File: src/rtl/data_memory.sv
// rtl/data_memory.sv - DEPTH x 32 data memory, async-clear, single write port.
// Optional registered read path selected by macro DMEM_REG_READ_EN.
module data_memory #(
  parameter int DEPTH = 64
) (
  input  logic        clk,
  input  logic        rst_n,
  input  logic        mwr,
  input  logic [31:0] addr,
  input  logic [31:0] wd,
  output logic [31:0] rd
);

  localparam int AW = $clog2(DEPTH);

  logic [31:0]   mem [DEPTH];
  logic          in_range;
  logic [AW-1:0] widx;
  logic [31:0]   rdata;
  logic          unused_addr_bits;

  // Any set bit above the index field means the word lies beyond DEPTH.
  assign in_range         = (addr[31:AW+2] == '0);
  assign widx             = addr[AW+1:2];
  assign unused_addr_bits = ^addr[1:0];

  always_ff @(posedge clk or negedge rst_n) begin
    if (!rst_n) begin
      for (int i = 0; i < DEPTH; i++) begin
        mem[i] <= '0;
      end
    end else if (!mwr && in_range) begin
      mem[widx] <= wd;
    end
  end

  assign rdata = (rst_n && in_range) ? mem[widx] : 32'h0000_0000;

`ifdef DMEM_REG_READ_EN
  // Sampled with the pre-edge array contents, so a same-word write returns old data.
  always_ff @(posedge clk or negedge rst_n) begin
    if (!rst_n) begin
      rd <= '0;
    end else begin
      rd <= rdata;
    end
  end
`else
  assign rd = rdata;
`endif

endmodule

File: config.mk
export PLATFORM = ihp-sg13g2
export DESIGN_NAME = data_memory
export DESIGN_NICKNAME = d
export VERILOG_FILES = /design/src/rtl/data_memory.sv
export SDC_FILE = /design/constraint.sdc
export NUM_CORES = 2
export LEC_CHECK = 0
export ABC_CLOCK_PERIOD_IN_PS = 3300
export BUFFER_PORTS_ARGS = -buffer_cell sg13g2_buf_4
export CORE_MARGIN = 20
export CORE_UTILIZATION = 60
export DETAILED_ROUTE_END_ITERATION = 16
export HOLD_SLACK_MARGIN = 0.08
export PLACE_DENSITY = 0.91
export SYNTH_ARGS = -nofsm -noshare
export SYNTH_HDL_FRONTEND = slang
export SYNTH_SLANG_ARGS = --single-unit
export TNS_END_PERCENT = 20
File: constraint.sdc
create_clock -name clk -period 3.3 [get_ports clk]
set_clock_uncertainty 0.15 [all_clocks]
set_input_delay 0.33 -clock clk [delete_from_list [all_inputs] [get_ports clk]]
set_output_delay 0.33 -clock clk [all_outputs]
set_load 0.005 [all_outputs]
==> impl_metrics.json <==
{
  "die_h_um": 586,
  "hold_viol_final": 0,
  "area_delta_synth_final_pct": 9.71,
  "syn_area_mm2": 0.179,
  "reg_top3": "mem (2048)",
  "hold_path.class": "reg2reg",
  "vias": 72500,
  "nets": 8272,
  "cap_violations": 0,
  "grt_pass1_vias": 70700,
  "clock_path_buffers": 4,
  "cts_root_buffer": "buf_16",
  "tap_cells": 0,
  "grt_max_degree": 17,
  "ys_types": 35,
  "r2r_start": "mem[497]$_DFFE_PN0P_",
  "gr-usage-all-layers": 0.169,
  "setup_viol": 0,
  "crit_arrival_ns": 2.75,
  "firstDrtPassIters": 5,
  "ff2ff_setup_slack_ns": 2.64,
  "p_leak_nw": 8000,
  "numPortBuffers": 96,
  "clock_latency_ns": 0.44,
  "viasPerCell": 8.83,
  "synth_cells": 7048,
  "clkSinkCount": 2048,
  "fillers": 10900,
  "gp_congestion": 0.527,
  "syn_area_per_cell_um2": 25.4,
  "hold_start": "mem[913]$_DFFE_PN0P_",
  "timing.rr.end": "mem[497]$_DFFE_PN0P_",
  "syn-num-nets": 7115,
  "die_area_mm2": 0.344,
  "grt-ovfl-total": 0,
  "cp.required_ns": 2.82,
  "critPathLaunchType": "input port",
  "core_mm2": 0.295,
  "yosysWarnings": 1,
  "cp_cell_sequence": "buf_4 > nor2b_1 > buf_1 > and2_1 > buf_2 > buf_1 > a22oi_1 > and3_1 > a21oi_1 > buf_4",
  "fin_tns_setup_ns": 0,
  "worst_hold_path.endpoint": "mem[913]$_DFFE_PN0P_",
  "regMostFlops": "mem",
  "antenna_found_initial": 4,
  "ys_ff_latch": 2048,
  "cts-resized-gates": 0,
  "worst_pin_slew_ns": 1.06,
  "placedInstanceArea_mm2": 0.181,
  "final_cell_mix": "mux2_1, dfrbpq_1, buf_1, a22oi_1, buf_16",
  "ant_nets": 0,
  "die_width_um": 586,
  "path_class": "in2out",
  "postCtsSetupBuffers": 0,
  "reg2reg_depth": 1,
  "largest_reg_flops": 2048,
  "first_iter_violations": 7684,
  "failed_checks": "max-fanout violations",
  "clk_pin_slew_ns": 0.02,
  "drv_slew": 0,
  "stdcell_area_mm2": 0.196,
  "wirelength_mm": 469,
  "grt_pass1_wl_mm": 658,
  "hpwl_mm": 318,
  "power.density_mw_per_mm2": 297,
  "cp-end-kind": "output port",
  "path_max_fanout": 8,
  "worst_path_max_delay_cell": "nor2b_1",
  "fanout_violations": 2,
  "start_util": 0.607,
  "avgRoutedWirePerCell_um": 57.1,
  "hold_depth": 1,
  "max_stage_delay_ns": 0.55,
  "vdd_drop_max_uv": 8950,
  "status": "finished with violations",
  "holdWs_ns": 0.163,
  "drc": 0,
  "ys_seq_area_frac": 0.560,
  "utilization": 0.666,
  "rsz0062_at_grt": "no",
  "relSlewSlack": 0.578,
  "max_freq_mhz": 309,
  "h-tree-depth": 6,
  "drive_gt1_frac": 0.107,
  "cts_made_buffers": 337,
  "cts_tree": "built",
  "ctsHoldBuffers": 33,
  "final.min_clock_period_ns": 3.23,
  "fin_crit_sh": 0.980,
  "finalPower_w": 0.0584,
  "crit_start": "addr[7]",
  "io_pins": 99,
  "row_count": 143,
  "mostFrequentLayoutCell": "mux2_1"
}
-- kinds of logic after synthesis --
logic type / after synthesis / synth area share
simple gates: 575 / 0.0297
buf+inv: 864 / 0.0723
mux: 2612 / 0.280
compound gates: 949 / 0.0571
flops: 2048 / 0.560
-- power breakdown --
| group | total, W | switching, W | internal, W |
|---|---|---|---|
| clock | 0.0227 | 0.00787 | 0.0149 |
| combinational | 0.00207 | 0.00143 | 0.000645 |
| sequential | 0.0336 | 0.000000000319 | 0.0336 |
-- metrics by stage --
| step | cells | setup slack [ns] |
|---|---|---|
| after floorplan | 7048 | 1.46 |
| after global placement | 7833 | 0.179 |
| after detailed placement | 7833 | 0.155 |
| after CTS | 8203 | 0.0152 |
| after global routing | 8203 | 0.0540 |
| final | 8210 | 0.0662 |
-- per-layer routing --
layer   track usage  wire length (µm)  vias to the layer above
Metal1            -                 -                    29900
Metal2        0.387            203000                    36200
Metal3        0.264            203000                     5998
Metal4       0.0333             56100                      405
Metal5      0.00550              6690                        -
-- cells in the mapped netlist (all sizes together) --
| cell | n | area (µm²) |
|---|---|---|
| mux2 | 2471 | 44800 |
| dfrbpq | 2048 | 100000 |
| buf | 858 | 12900 |
| a22oi | 354 | 3840 |
| o21ai | 216 | 1960 |
| a21oi | 185 | 1680 |
| nor2 | 175 | 1420 |
| a221oi | 151 | 2190 |
| mux4 | 141 | 5370 |
| nand2 | 83 | 602 |
| nand3 | 55 | 499 |
| nand2b | 51 | 468 |
| and2 | 47 | 434 |
| a21o | 43 | 546 |
| nor2b | 39 | 354 |
| and4 | 32 | 464 |
| nor3 | 26 | 258 |
| and3 | 22 | 279 |
| nor4 | 15 | 229 |
| nand4 | 13 | 142 |
| or2 | 11 | 99.8 |
| inv | 6 | 36.3 |
| nand3b | 4 | 50.8 |
| or3 | 2 | 25.4 |
-- area by class of cell --
cell class,count,area [µm²],area share
Sequential cell,2048,100000,0.511
Multi-Input combinational cell,4136,65800,0.335
Clock buffer,337,15300,0.0778
Timing Repair Buffer,1676,15000,0.0761
Antenna cell,7,38.1,0.000194
Inverter,6,36.3,0.000185
-- worst max path at each step --
stage                                       end  slack, ns  cells past startpoint
after floorplan                          rd[16]       1.46                      9
after global placement                   rd[30]       0.18                      9
after detailed placement  mem[1182]$_DFFE_PN0P_       0.15                      9
after CTS                                rd[30]       0.02                      9
after global routing                     rd[30]       0.05                      9
final                                     rd[9]       0.07                     10
-- critical path: cells and delay by family --
kind	cells	cell delay [ns]
and+or+nand+nor	3	0.84
buffers and inverters	5	1.05
AOI/OAI and AO/OA	2	0.52
Power figures use the tool's default switching activity.
